`src/rtl/mips_stage_mem.sv`:
```
// Memory-access pipeline stage: registers the execute bundle into the Mem->Reg
// writeback bundle and performs loads/stores over a req/ack data-memory port.
module mips_stage_mem #(
  parameter int unsigned TIMEOUT = 16
) (
  input  logic        clock,
  input  logic        reset,
  input  logic        ex_valid,
  output logic        ex_ready,
  input  logic [31:0] ex_instruction,
  input  logic [31:0] ex_pcAddr,
  input  logic [31:0] ex_aluResult,
  input  logic [31:0] ex_storeData,
  input  logic        ex_memRead,
  input  logic        ex_memWrite,
  input  logic [1:0]  ex_memSize,
  input  logic        ex_memSigned,
  input  logic        ex_regWrite,
  input  logic [4:0]  ex_writeReg,
  output logic        dmem_req,
  output logic        dmem_we,
  output logic [31:0] dmem_addr,
  output logic [31:0] dmem_wdata,
  output logic [3:0]  dmem_be,
  input  logic        dmem_ack,
  input  logic [31:0] dmem_rdata,
  output logic        mem_valid,
  output logic [31:0] mem_instruction,
  output logic [31:0] mem_pcAddr,
  output logic [31:0] mem_memOut,
  output logic [31:0] mem_aluResult,
  output logic        mem_regWrite,
  output logic [4:0]  mem_writeReg,
  output logic        stall,
  output logic        fault
);

  // Handshake: a bundle is taken on a rising edge where ex_valid && ex_ready;
  // dmem_* stay stable from the request edge until the edge that samples dmem_ack.
  typedef enum logic {IDLE, BUSY} state_t;

  state_t      state;
  logic [7:0]  timer;
  logic        capIsLoad;
  logic [1:0]  capSize;
  logic        capSigned;
  logic        capRegWrite;

  logic        isMem;
  logic        isLoad;
  logic        misaligned;
  logic [3:0]  storeBe;
  logic [31:0] storeData;
  logic [31:0] byteShift;
  logic [31:0] halfShift;
  logic [31:0] loadData;

  assign ex_ready   = (state == IDLE);
  assign stall      = (state == BUSY);
  assign isMem      = ex_memRead | ex_memWrite;
  assign isLoad     = ex_memRead & ~ex_memWrite;
  assign misaligned = (ex_memSize == 2'd1 && ex_aluResult[0]) ||
                      (ex_memSize[1] && ex_aluResult[1:0] != 2'b00);

  always_comb begin
    storeBe   = 4'b1111;
    storeData = ex_storeData;
    case (ex_memSize)
      2'd0: begin
        storeBe   = 4'b0001 << ex_aluResult[1:0];
        storeData = {4{ex_storeData[7:0]}};
      end
      2'd1: begin
        storeBe   = 4'b0011 << {ex_aluResult[1], 1'b0};
        storeData = {2{ex_storeData[15:0]}};
      end
      default: begin
        storeBe   = 4'b1111;
        storeData = ex_storeData;
      end
    endcase
  end

  // mem_aluResult already holds the captured address while BUSY.
  assign byteShift = dmem_rdata >> {mem_aluResult[1:0], 3'b000};
  assign halfShift = dmem_rdata >> {mem_aluResult[1], 4'b0000};

  always_comb begin
    loadData = dmem_rdata;
    case (capSize)
      2'd0: loadData = capSigned ? {{24{byteShift[7]}}, byteShift[7:0]}
                                 : {24'd0, byteShift[7:0]};
      2'd1: loadData = capSigned ? {{16{halfShift[15]}}, halfShift[15:0]}
                                 : {16'd0, halfShift[15:0]};
      default: loadData = dmem_rdata;
    endcase
  end

  always_ff @(posedge clock) begin
    if (!reset) begin
      state           <= IDLE;
      timer           <= 8'd0;
      capIsLoad       <= 1'b0;
      capSize         <= 2'd0;
      capSigned       <= 1'b0;
      capRegWrite     <= 1'b0;
      dmem_req        <= 1'b0;
      dmem_we         <= 1'b0;
      dmem_addr       <= 32'd0;
      dmem_wdata      <= 32'd0;
      dmem_be         <= 4'd0;
      mem_valid       <= 1'b0;
      mem_instruction <= 32'd0;
      mem_pcAddr      <= 32'd0;
      mem_memOut      <= 32'd0;
      mem_aluResult   <= 32'd0;
      mem_regWrite    <= 1'b0;
      mem_writeReg    <= 5'd0;
      fault           <= 1'b0;
    end else begin
      mem_valid <= 1'b0;
      fault     <= 1'b0;
      case (state)
        IDLE: begin
          if (ex_valid) begin
            mem_instruction <= ex_instruction;
            mem_pcAddr      <= ex_pcAddr;
            mem_aluResult   <= ex_aluResult;
            mem_writeReg    <= ex_writeReg;
            mem_memOut      <= 32'd0;
            if (!isMem) begin
              mem_valid    <= 1'b1;
              mem_regWrite <= ex_regWrite;
            end else if (misaligned) begin
              mem_valid    <= 1'b1;
              mem_regWrite <= 1'b0;
              fault        <= 1'b1;
            end else begin
              mem_regWrite <= 1'b0;
              capRegWrite  <= ex_regWrite;
              capIsLoad    <= isLoad;
              capSize      <= ex_memSize;
              capSigned    <= ex_memSigned;
              dmem_req     <= 1'b1;
              dmem_we      <= ex_memWrite;
              dmem_addr    <= {ex_aluResult[31:2], 2'b00};
              dmem_be      <= isLoad ? 4'b1111 : storeBe;
              dmem_wdata   <= isLoad ? 32'd0 : storeData;
              timer        <= 8'd0;
              state        <= BUSY;
            end
          end
        end
        BUSY: begin
          if (dmem_ack) begin
            state        <= IDLE;
            dmem_req     <= 1'b0;
            mem_valid    <= 1'b1;
            mem_memOut   <= capIsLoad ? loadData : 32'd0;
            mem_regWrite <= capRegWrite;
          end else if (timer == 8'(TIMEOUT - 1)) begin
            // Request has been up for TIMEOUT cycles with no ack: abort.
            state        <= IDLE;
            dmem_req     <= 1'b0;
            mem_valid    <= 1'b1;
            mem_regWrite <= 1'b0;
            fault        <= 1'b1;
          end else begin
            timer <= timer + 8'd1;
          end
        end
        default: state <= IDLE;
      endcase
    end
  end

endmodule

```
`config.mk`:
```
export PLATFORM = ihp-sg13g2
export DESIGN_NAME = mips_stage_mem
export DESIGN_NICKNAME = d
export VERILOG_FILES = /design/src/rtl/mips_stage_mem.sv
export SDC_FILE = /design/constraint.sdc
export NUM_CORES = 1
export LEC_CHECK = 0
export BUFFER_PORTS_ARGS = -buffer_cell sg13g2_buf_2
export CELL_PAD_IN_SITES_DETAIL_PLACEMENT = 0
export CELL_PAD_IN_SITES_GLOBAL_PLACEMENT = 1
export CORE_ASPECT_RATIO = 0.7
export CORE_UTILIZATION = 39
export CTS_BUF_LIST = sg13g2_buf_16
export CTS_CLUSTER_SIZE = 5
export DETAILED_ROUTE_END_ITERATION = 10
export PLACE_DENSITY_LB_ADDON = 0.1
export SLEW_MARGIN = 5
export SYNTH_ARGS = -nofsm -noshare
export SYNTH_HDL_FRONTEND = slang
export SYNTH_SLANG_ARGS = --single-unit
```
`constraint.sdc`:
```
create_clock -name clock -period 3 [get_ports clock]
set_input_delay 0.3 -clock clock [delete_from_list [all_inputs] [get_ports clock]]
set_output_delay 0.3 -clock clock [all_outputs]
set_load 0.01 [all_outputs]
```
; ---- Word level (Yosys, flattened, before mapping)
; Cells that the tools add are included.
; Widths: inputs -> output; s select.
[word_totals]
regBits = 218
input_bits = 175
output_inout_bits = 208
elab_cells = 94
[op_classes]
n_addsub = 1
eq_ne = 10
shift = 4
muxes = 43
n_bitwise = 5
reduce_logical = 12
[op_table]
columns = operator, n
row1 = $mux 32, 6
row2 = $pmux 32 s2, 3
row3 = $mux 8, 5
row4 = $shr 32x5->16, 1
row5 = $shr 32x5->8, 1
row6 = $mux 1, 21
row7 = $pmux 8 s2, 1
row8 = $ne 2x2->1 const B, 5
row9 = $pmux 1 s2, 5
row10 = $add 8x1->8 const B, 1
row11 = $eq 8x4->1 const B, 1
row12 = $pmux 4 s2, 1
row13 = $reduce_and 4->1, 2
row14 = $reduce_and 2->1, 3
row15 = $reduce_and 5->1, 1
row16 = $eq 2x1->1 const B, 2
row17 = $logic_not 2->1, 2
row18 = $mux 4, 1
row19 = $shl 1x2->4 const A, 1
row20 = $shl 2x2->4 const A, 1
row21 = $ne 3x2->1 const B, 1
row22 = $not 1->1, 3
row23 = $logic_and 1x1->1, 2
row24 = $ne 2x1->1 const B, 1
row25 = other kinds (4), 4

; ---- Depth between registers and ports, before layout
; Gate-level depths: netlist (run 1).
[logic_depth]
ltp_word = 7
depth_mapped = 8
ltp_nobuf = 4

; ---- Least setup slack after synthesis (run 1)
; OpenSTA, ideal clock, no wires.
[synth_timing]
path_kind = input to register
from = input ex_aluResult[0]
to = register timer[2]
setup_ns = 0.122
t_arrival_ns = 1.050
required_time_ns = 2.878
path_slack_ns = 1.828
stages = 6
path_buffers = 2
path_cell_list = buf_4 -> o21ai_1 -> nand4_1 -> buf_4 -> a221oi_1 -> mux2_1
[synth_between]
elab_chain_len = 5
word_cells_on_any_way = 6
classes_between = 1 x eq/ne / 5 x reduce/logical
[synth_lines]
columns = item, line_no
row1 = start: declaration, 12  ; input logic [31:0] ex_aluResult,
row2 = $reduce_bool 2->1, 63  ; (ex_memSize[1] && ex_aluResult[1:0] != 2'b00);
row3 = $logic_and 1x1->1, 63
row4 = $logic_or 1x1->1 (*), 62  ; assign misaligned = (ex_memSize == 2'd1 && ex_aluResult[0]) ||
row5 = $ne 2x2->1 (no source line) (*), --
row6 = $reduce_and 5->1 (no source line) (*), --
row7 = end signal: assignment, 169  ; timer <= timer + 8'd1;
row8 = end: declaration, 43  ; logic [7:0] timer;
; Every way passes the cells marked *; elsewhere a longest branch is shown, timed or not.
; A chain may end at the register's enable or synchronous reset.

; ---- Worst setup path in the final report (run 1)
[layout_timing]
from = register state (netlist: stall)
to = register mem_instruction[24]
[layout_between]
elab_chain_len = 2
[layout_lines]
columns = item, line_no
row1 = start: declaration, 42  ; state_t state;
row2 = start signal: assignment, 101  ; state <= IDLE;
row3 = start signal: assignment, 150  ; state <= BUSY;
row4 = start signal: assignment, 156  ; state <= IDLE;
row5 = $not 1->1 (no source line), --
row6 = $reduce_and 2->1 (no source line), --
row7 = end signal: assignment, 126  ; mem_instruction <= ex_instruction;
row8 = end: declaration, 28  ; output logic [31:0] mem_instruction,
; No other way between the ends.

==> flow_summary_export.csv, run 1 <==
group,metric,value,unit
setup_path,crit_arrival,1760,ps
clock_network,cts_tree,"built",
floorplanning,die_area,66300,sq um
final_layout,stdcell_count,1818,
synthesis,syn_inst,1145,
clock_network,ctsLongestPathBuffers,3,
timing,timing.final.ws_setup,1390,ps
synthesis,synth_compound_area_share,16.4,%
power,power_density,322,nW/um^2
place,place_ws,1160,ps
setup_path,cpMostUsedCell,"buf_1",
timing,drv_fanout,0,
grt,grt_start_max_net_pins,9,
final_layout,drive_gt1_share,24.5,%
setup_path,crit_path_start_kind,"register",
setup_path,critical_path_class,"reg2reg",
synthesis,synth_comb_area_leader,"simple AND/OR/NAND/NOR gates",
final_layout,area_growth,38.6,%
power,switchingPower,1.48,mW
route,drtIter0Drc,388,
synthesis,synth.area.mux_share,1.92,%
floorplanning,die_h,221,microns
route,firstDrtPassIters,5,
route,drc_errors,0,
clock_network,post_cts_resized,0,
setup_path,critPathTopFamily,"buffers and inverters",
final_layout,nNetsFinal,1990,
setup_path,cp_slowest_cell,"buf_1",
synthesis,ys_warn_count,1,
place,place_hpwl,40600,microns
route,metal3_length,23500,microns
floorplanning,io_pins,383,
power,comb_power_share,6.9,%
floorplanning,rows,48,
timing,slew_headroom,84.1,%
timing,setup_tns,0,ps
synthesis,synthXorXnorAreaFrac,0,%
clock_network,cts_root_buf,"buf_16",
route,totalWireLength,49700,microns
min_path,min-delay-path-class,"in2reg",
grt,grt_use_total,9.50,%
route,viasPerCell,5.31,
clock_network,cts.hold.buffers_added,0,
place,place_congestion,0.545,
route,antenna_left,0,
timing,maxSlewViolCount,0,
setup_path,worst-path-buf-inv,6,
grt,antenna_found_initial,0,
clock_network,cts-buffers-inserted,53,
grt,grt_first_pass_wirelength,72900,microns
synthesis,synth.avg_cell_area,16.8,sq um
power,seqPwrFrac,48.2,%
synthesis,ys_types,35,
synthesis,synthSimpleGateAreaFrac,19.3,%
setup_path,max_stage_delay,210,ps
grt,overflow,0,
power,internal-power,7.11,mW
floorplanning,core,48100,sq um
timing,finalSetupViolCount,0,
setup_path,cp_max_fo,8,
final_layout,n_antenna_cell,0,
timing,rsz0062_at_grt,"false",
run,maxCapViolations,0,
timing,period_needed,1610,ps
timing,min_period_over_period,53.8,%
synthesis,synth_top_area_share,55.6,%
clock_network,path_clk_slew,20,ps
power,vdd_drop_max,0.00965,V
power,p_leak,1490,nW
timing,fin_skew,8.04,ps
floorplanning,num_tap_cells,0,
outcome,outcome,"complete, no violations",
power,power.share.clock,44.9,%
synthesis,synth_area_leaders,"dfrbpq_1 56%, a21oi_1 8.2%, nand2_1 7.9%",
final_layout,most-common-layout-cells,"380 x buf_2, 218 x dfrbpq_1, 218 x tiehi, 210 x nand2_1, 174 x a21oi_1",
timing,timing.fmax,0.620,GHz
setup_path,crit_path_end_kind,"register",
final_layout,final_util,55.4,%
setup_path,cp.required,3140,ps
floorplanning,die_x,300,microns
route,wl_metal2,25700,microns
timing,hold_violations,0,
synthesis,synth_area,19200,sq um
clock_network,cts_sinks,218,
synthesis,ys_seq_elements,218,
synthesis,ys.flop_type,"dfrbpq_1",
place,port_buffers,380,
place,dp_cells,1760,
clock_network,cts_setup_buffers,0,
route,route.metal4.wl,491,microns
setup_path,path_cells,"nor2b_2 -> buf_1 -> buf_1 -> buf_1 -> buf_1 -> buf_1 -> buf_1 -> nand2b_1 -> a21oi_1",
route,num_vias,9652,
synthesis,yosysSeqAreaShare,55.6,%
clock_network,htree_levels,3,
timing,tightestPinTransition,400,ps
grt,grt_pass1_vias,10400,
clock_network,clk_latency,270,ps
power,switching_share,17.2,%
route,wl_per_cell,27.3,microns
floorplanning,start_util,40.0,%
synthesis,synth_top_area_cell,"dfrbpq_1",
final_layout,mostFrequentLayoutCell,"buf_2",
==> per-stage QoR <==
step / power [mW] / hold WS (ps) / instance area (sq um)
after global placement: 4.76 / 273 / 24000
after floorplan: 4.49 / 278 / 20800
after global routing: 8.82 / 157 / 26600
after detailed placement: 4.76 / 279 / 24000
final: 8.59 / 204 / 26600
after CTS: 8.62 / 159 / 26600
==> kinds of logic after synthesis <==
family | Yosys count
flip-flops | 218
AND/OR/NAND/NOR | 449
multiplexers | 17
AO/OA/AOI/OAI | 319
buffers and inverters | 140
other | 2
==> Yosys cell counts, types with 8 or more instances <==
| library cell | instances |
|---|---|
| a21o_1 | 8 |
| a21oi_1 | 174 |
| a221oi_1 | 32 |
| a22oi_1 | 24 |
| and2_1 | 11 |
| buf_1 | 55 |
| buf_2 | 32 |
| buf_4 | 11 |
| dfrbpq_1 | 218 |
| inv_1 | 33 |
| mux2_1 | 14 |
| nand2_1 | 210 |
| nand2b_1 | 116 |
| nand3_1 | 39 |
| nor2_1 | 27 |
| nor2b_1 | 19 |
| o21ai_1 | 78 |
==> registers in the layout (all words and copies together) (netlist names), 2 cells and up <==
register / cells
dmem_wdata: 32
mem_writeReg: 5
timer: 8
mem_pcAddr: 32
mem_aluResult: 32
capSize: 2
mem_instruction: 32
dmem_addr: 30
mem_memOut: 32
dmem_be: 4
==> path summary, 6_finish.rpt <==
| kind | from | endpoint | slack [ps] | cells after the start |
|---|---|---|---|---|
| min reg2reg | mem_memOut[1] | mem_memOut[1] | 280 | 2 |
| max | stall | mem_instruction[24] | 1390 | 9 |
| max reg2reg | stall | mem_instruction[24] | 1390 | 9 |
| min | ex_instruction[12] | mem_instruction[12] | 200 | 3 |
==> cell type report <==
type,count,area (sq um)
Inverter,33,180
Multi-Input combinational cell,785,7240
Sequential cell,218,10700
Timing Repair Buffer,504,4350
Clock inverter,1,7.26
Fill cell,2734,21400
Tie cell,220,1600
Clock buffer,57,2590
==> metal layers <==
metal,vias to the layer above,share of wire (%),track usage [%]
Metal1,5172,-,-
Metal2,4401,52,21.7
Metal3,79,47,16.7
Metal4,0,0.99,0
Metal5,-,0,0
==> tightest hold or removal path, delay by kind of cell <==
| family | cells | cell delay [ps] |
|---|---|---|
| simple gates | 1 | 30 |
| compound gates | 1 | 50 |
| buf+inv | 1 | 60 |
==> power groups by stage <==
stage / registers (mW) / logic [mW] / clock network [mW]
after floorplan: 4.18 / 0.313 / 0
final: 4.14 / 0.597 / 3.85
after global routing: 4.15 / 0.662 / 4.01
after global placement: 4.17 / 0.592 / 0
after detailed placement: 4.17 / 0.595 / 0
after CTS: 4.14 / 0.597 / 3.89
(Power assumes the default switching activity.)
==> run 2, diff against run 1 <==
Settings changed: CORE_UTILIZATION 39 to 36.
Clock period 3 ns to 1.3 ns, I/O delays scaled along.
==> flow_summary_export.csv, run 2 (synthesized netlist as in run 1, its figures left out) <==
group,metric,value,unit
clock_network,clk_latency,270,ps
timing,fin_skew,6.33,ps
setup_path,reg2reg_from,"mem_aluResult[1]",
grt,grt_start_max_net_pins,9,
setup_path,r2r.worst_path.cells,5,
floorplanning,core,52100,sq um
floorplanning,die_h,228,microns
timing,hold_violations,0,
floorplanning,die_area,71100,sq um
timing,drv_fanout,0,
place,port_buffers,380,
clock_network,ctsLongestPathBuffers,3,
place,place_hpwl,42500,microns
floorplanning,die_x,311,microns
floorplanning,num_tap_cells,0,
timing,maxSlewViolCount,0,
setup_path,crit_path_end_kind,"register",
power,internal-power,16.5,mW
setup_path,r2r_end,"mem_memOut[14]",
power,comb_power_share,7.6,%
route,firstDrtPassIters,4,
power,power.share.clock,44.5,%
floorplanning,io_pins,383,
final_layout,nNetsFinal,2062,
outcome,outcome,"complete, no violations",
timing,slew_headroom,88.6,%
grt,antenna_found_initial,0,
route,wl_per_cell,27.5,microns
grt,grt_pass1_vias,10700,
final_layout,final_util,53.1,%
setup_path,cp-endpoint,"mem_memOut[14]",
final_layout,drive_gt1_share,25.4,%
clock_network,path_clk_slew,20,ps
grt,grt_use_total,9.28,%
grt,overflow,0,
final_layout,mostFrequentLayoutCell,"buf_2",
route,route.metal4.wl,370,microns
setup_path,cp_max_fo,7,
setup_path,crit_path_start,"mem_aluResult[1]",
grt,grt_first_pass_wirelength,76100,microns
setup_path,critical_path_class,"reg2reg",
route,antenna_left,0,
setup_path,ff2ff_setup_slack,70,ps
floorplanning,rows,50,
timing,tightestPinTransition,287,ps
power,p_leak,1690,nW
route,num_vias,9939,
final_layout,area_growth,43.9,%
power,switchingPower,3.42,mW
clock_network,cts_root_buf,"buf_16",
final_layout,most-common-layout-cells,"398 x buf_2, 218 x dfrbpq_1, 218 x tiehi, 210 x nand2_1, 174 x a21oi_1",
power,seqPwrFrac,47.9,%
timing,finalSetupViolCount,0,
timing,min_period_over_period,94.8,%
power,switching_share,17.2,%
route,wl_metal2,26700,microns
clock_network,cts-buffers-inserted,53,
route,drc_errors,0,
setup_path,cp.required,1440,ps
timing,period_needed,1230,ps
place,place_congestion,0.575,
route,totalWireLength,52000,microns
route,drtIter0Drc,341,
power,power_density,720,nW/um^2
timing,setup_tns,0,ps
clock_network,htree_levels,3,
setup_path,crit_path_start_kind,"register",
setup_path,crit_arrival,1370,ps
min_path,min-delay-path-class,"in2reg",
timing,timing.fmax,0.812,GHz
timing,rsz0062_at_grt,"false",
route,metal3_length,24800,microns
floorplanning,start_util,36.9,%
power,report.power.total,19.9,mW
power,vdd_drop_max,0.0272,V
final_layout,n_antenna_cell,0,
route,viasPerCell,5.26,
run,maxCapViolations,0,
clock_network,cts_sinks,218,
clock_network,cts_tree,"built",
[run 2: cell types whose count changed in the layout (fill, tap and decap cells not counted), moves of 6 or more]
cell,previous run,this run
buf_4,0,9
buf_1,124,130
dlygate4sd3_1,0,33
buf_8,0,6
buf_2,380,398
[run 2: power by group through the flow]
stage	logic, mW	registers (mW)	clock network [mW]
4_1_cts	1.51	9.55	8.98
3_3_place_gp	1.44	9.61	0
5_1_grt	1.67	9.57	9.25
2_1_floorplan	0.723	9.64	0
6_report	1.51	9.55	8.86
3_5_place_dp	1.44	9.62	0
[run 2: worst min-delay path by stage]
stage | from | end | slack (ps) | cells after the start
after floorplan | ex_regWrite | capRegWrite | 240 | 2
after global placement | mem_memOut[4] | mem_memOut[4] | 270 | 2
after detailed placement | mem_memOut[0] | mem_memOut[0] | 280 | 2
after CTS | ex_writeReg[2] | mem_writeReg[2] | 0.03 | 3
after global routing | ex_instruction[5] | mem_instruction[5] | 3 | 3
final | ex_writeReg[1] | mem_writeReg[1] | 40 | 3
[run 2: per-stage QoR]
stage / cells / area (sq um) / hold WS [ps] / worst slack (ps)
3_3_place_gp: 1796 / 24500 / 272 / 62.6
6_report: 1890 / 27700 / 39.7 / 68.1
4_1_cts: 1885 / 27600 / 0.0303 / 82.7
5_1_grt: 1890 / 27700 / 2.62 / 3.33
2_1_floorplan: 1363 / 20800 / 236 / 230
3_5_place_dp: 1796 / 24500 / 277 / 30.4
[run 2: layer usage]
metal / share of wire (%) / track usage (%) / up-vias
Metal1: - / - / 5337
Metal2: 51 / 21.3 / 4526
Metal3: 48 / 16.3 / 74
Metal4: 0.71 / 0 / 2
Metal5: 0.12 / 0.0431 / -
[run 2: layout make-up]
cell class | instances | area (sq um)
clock inverters | 1 | 7.26
fillers | 3038 | 24400
multi-input cells | 785 | 7250
tie cells | 220 | 1600
repair buffers | 576 | 5370
flip-flops and latches | 218 | 10700
inverters | 33 | 180
clock buffers | 57 | 2590
[run 2: repair_timing]
action | 4_1_cts | 5_1_grt
hold buffers | 31 | 2
endpoints found under the setup margin | 0 | 9
setup buffers | 0 | 3
hold endpoints to repair | 31 | 2
gates resized for setup | 0 | 5
[run 2: worst max-delay path: stages (launching register included)]
cell      delay (ps)
dfrbpq_1         240
buf_2            170
nor2b_1          300
a21o_1           220
a221oi_1          90
a21oi_1          100
==> run 3, diff against run 2 <==
Settings changed: CORE_MARGIN set to 20.
==> flow_summary_export.csv, run 3 (synthesized netlist as in run 1, its figures left out) <==
group,metric,value,unit
outcome,outcome,"complete, no violations",
floorplanning,num_tap_cells,0,
clock_network,ctsLongestPathBuffers,3,
setup_path,critical_path_class,"reg2reg",
clock_network,cts-buffers-inserted,53,
timing,period_needed,1220,ps
clock_network,clk_latency,270,ps
floorplanning,die_x,316,microns
setup_path,cp_max_fo,8,
route,firstDrtPassIters,4,
route,drc_errors,0,
setup_path,crit_path_start,"stall",
setup_path,r2r_end,"mem_memOut[21]",
clock_network,path_clk_slew,20,ps
place,place_hpwl,42800,microns
place,port_buffers,380,
floorplanning,die_area,73800,sq um
floorplanning,rows,50,
timing,setup_tns,0,ps
route,wl_per_cell,27.8,microns
run,maxCapViolations,0,
grt,antenna_found_initial,0,
clock_network,htree_levels,3,
setup_path,cp_slowest_cell,"dfrbpq_2",
timing,timing.fmax,0.816,GHz
timing,min_period_over_period,94.2,%
timing,slew_headroom,89.4,%
setup_path,r2r.worst_path.cells,7,
floorplanning,start_util,36.9,%
final_layout,area_growth,42.6,%
grt,grt_start_max_net_pins,9,
timing,tightestPinTransition,267,ps
route,drtIter0Drc,422,
timing,rsz0062_at_grt,"false",
grt,overflow,0,
setup_path,worst-path-buf-inv,3,
floorplanning,die_h,233,microns
setup_path,cpMostUsedCell,"buf_1",
route,metal3_length,24900,microns
setup_path,critPathTopFamily,"buffers and inverters",
setup_path,reg2reg_from,"stall",
final_layout,drive_gt1_share,25.6,%
floorplanning,core,52200,sq um
final_layout,stdcell_count,1880,
power,vdd_drop_max,0.0285,V
power,p_leak,1710,nW
setup_path,cp.required,1420,ps
route,num_vias,9834,
setup_path,crit_cells,7,
min_path,min-delay-path-class,"in2reg",
route,route.metal4.wl,658,microns
timing,hold_slack,35.4,ps
timing,hold_violations,0,
place,dp_cells,1791,
setup_path,ff2ff_setup_slack,80,ps
final_layout,nNetsFinal,2052,
setup_path,max_stage_delay,220,ps
setup_path,crit_arrival,1340,ps
setup_path,path_cells,"nor2b_2 -> buf_1 -> a21oi_2 -> buf_1 -> buf_2 -> nand2_1 -> a221oi_1",
timing,maxSlewViolCount,0,
route,viasPerCell,5.23,
setup_path,crit_path_end_kind,"register",
route,antenna_left,0,
grt,grt_first_pass_wirelength,76300,microns
final_layout,mostFrequentLayoutCell,"buf_2",
grt,grt_use_total,8.97,%
timing,finalSetupViolCount,0,
grt,grt_pass1_vias,10500,
route,totalWireLength,52300,microns
final_layout,final_util,52.5,%
clock_network,cts_sinks,218,
clock_network,cts_root_buf,"buf_16",
power,power_density,727,nW/um^2
floorplanning,io_pins,383,
place,place_congestion,0.542,
setup_path,cp-endpoint,"mem_memOut[21]",
timing,fin_skew,3.90,ps
setup_path,crit_path_start_kind,"register",
final_layout,most-common-layout-cells,"412 x buf_2, 218 x tiehi, 217 x dfrbpq_1, 210 x nand2_1, 174 x a21oi_1",
power,report.power.total,19.9,mW
clock_network,cts_tree,"built",
route,wl_metal2,26700,microns
final_layout,n_antenna_cell,0,
timing,drv_fanout,0,
run 3: cell types whose count changed in the layout (fill, tap and decap cells not counted), moves of 5 or more:
cell / previous run / this run
buf_8: 6 / 0
buf_1: 130 / 125
buf_2: 398 / 412
dlygate4sd3_1: 33 / 26
buf_4: 9 / 3
run 3: timing repair:
action,in CTS,in global routing
hold endpoints to repair,27,1
gates resized for setup,0,13
endpoints found under the setup margin,0,89
hold buffers,25,1
setup buffers,0,5
run 3: where the power goes:
part / switching [mW] / total [mW] / internal [mW]
sequential: 0.102 / 9.55 / 9.45
combinational: 0.815 / 1.49 / 0.673
clock: 2.52 / 8.88 / 6.36
total: 3.44 / 19.9 / 16.5
run 3: routing by layer:
layer	vias up	global-route usage (%)	part of all wire [%]
Metal2	4436	20.4	51
Metal1	5315	-	-
Metal3	81	15.9	48
Metal5	-	0	0.040
Metal4	2	0	1.3
run 3: worst min path at each step:
stage          cells after the start               start  slack (ps)                  end
2_1_floorplan                      2         ex_regWrite         240          capRegWrite
3_3_place_gp                       2       mem_memOut[5]         270        mem_memOut[5]
3_5_place_dp                       2       mem_memOut[1]         280        mem_memOut[1]
4_1_cts                            3    ex_aluResult[22]         0.2        dmem_addr[22]
5_1_grt                            3       ex_pcAddr[14]         0.2       mem_pcAddr[14]
6_report                           3  ex_instruction[22]          40  mem_instruction[22]
run 3: area by class of cell:
cell class	count	area (sq um)
sequential	218	10700
timing repair buffer	566	5110
clock inverter	1	7.26
clock buffer	57	2590
inverter	33	180
tie	220	1600
fill	3039	24800
multi-input combinational	785	7250
run 3: through the flow:
stage	instance area [sq um]	setup slack [ps]
after global placement	24300	76.2
after global routing	27400	7.43
after CTS	27300	7.69
final	27400	75.1
after detailed placement	24300	27.2
after floorplan	20800	230
run 3: tightest hold or removal path, cell delays in order:
cell	delay, ps
buf_2	60
nand2_1	30
a21oi_1	50
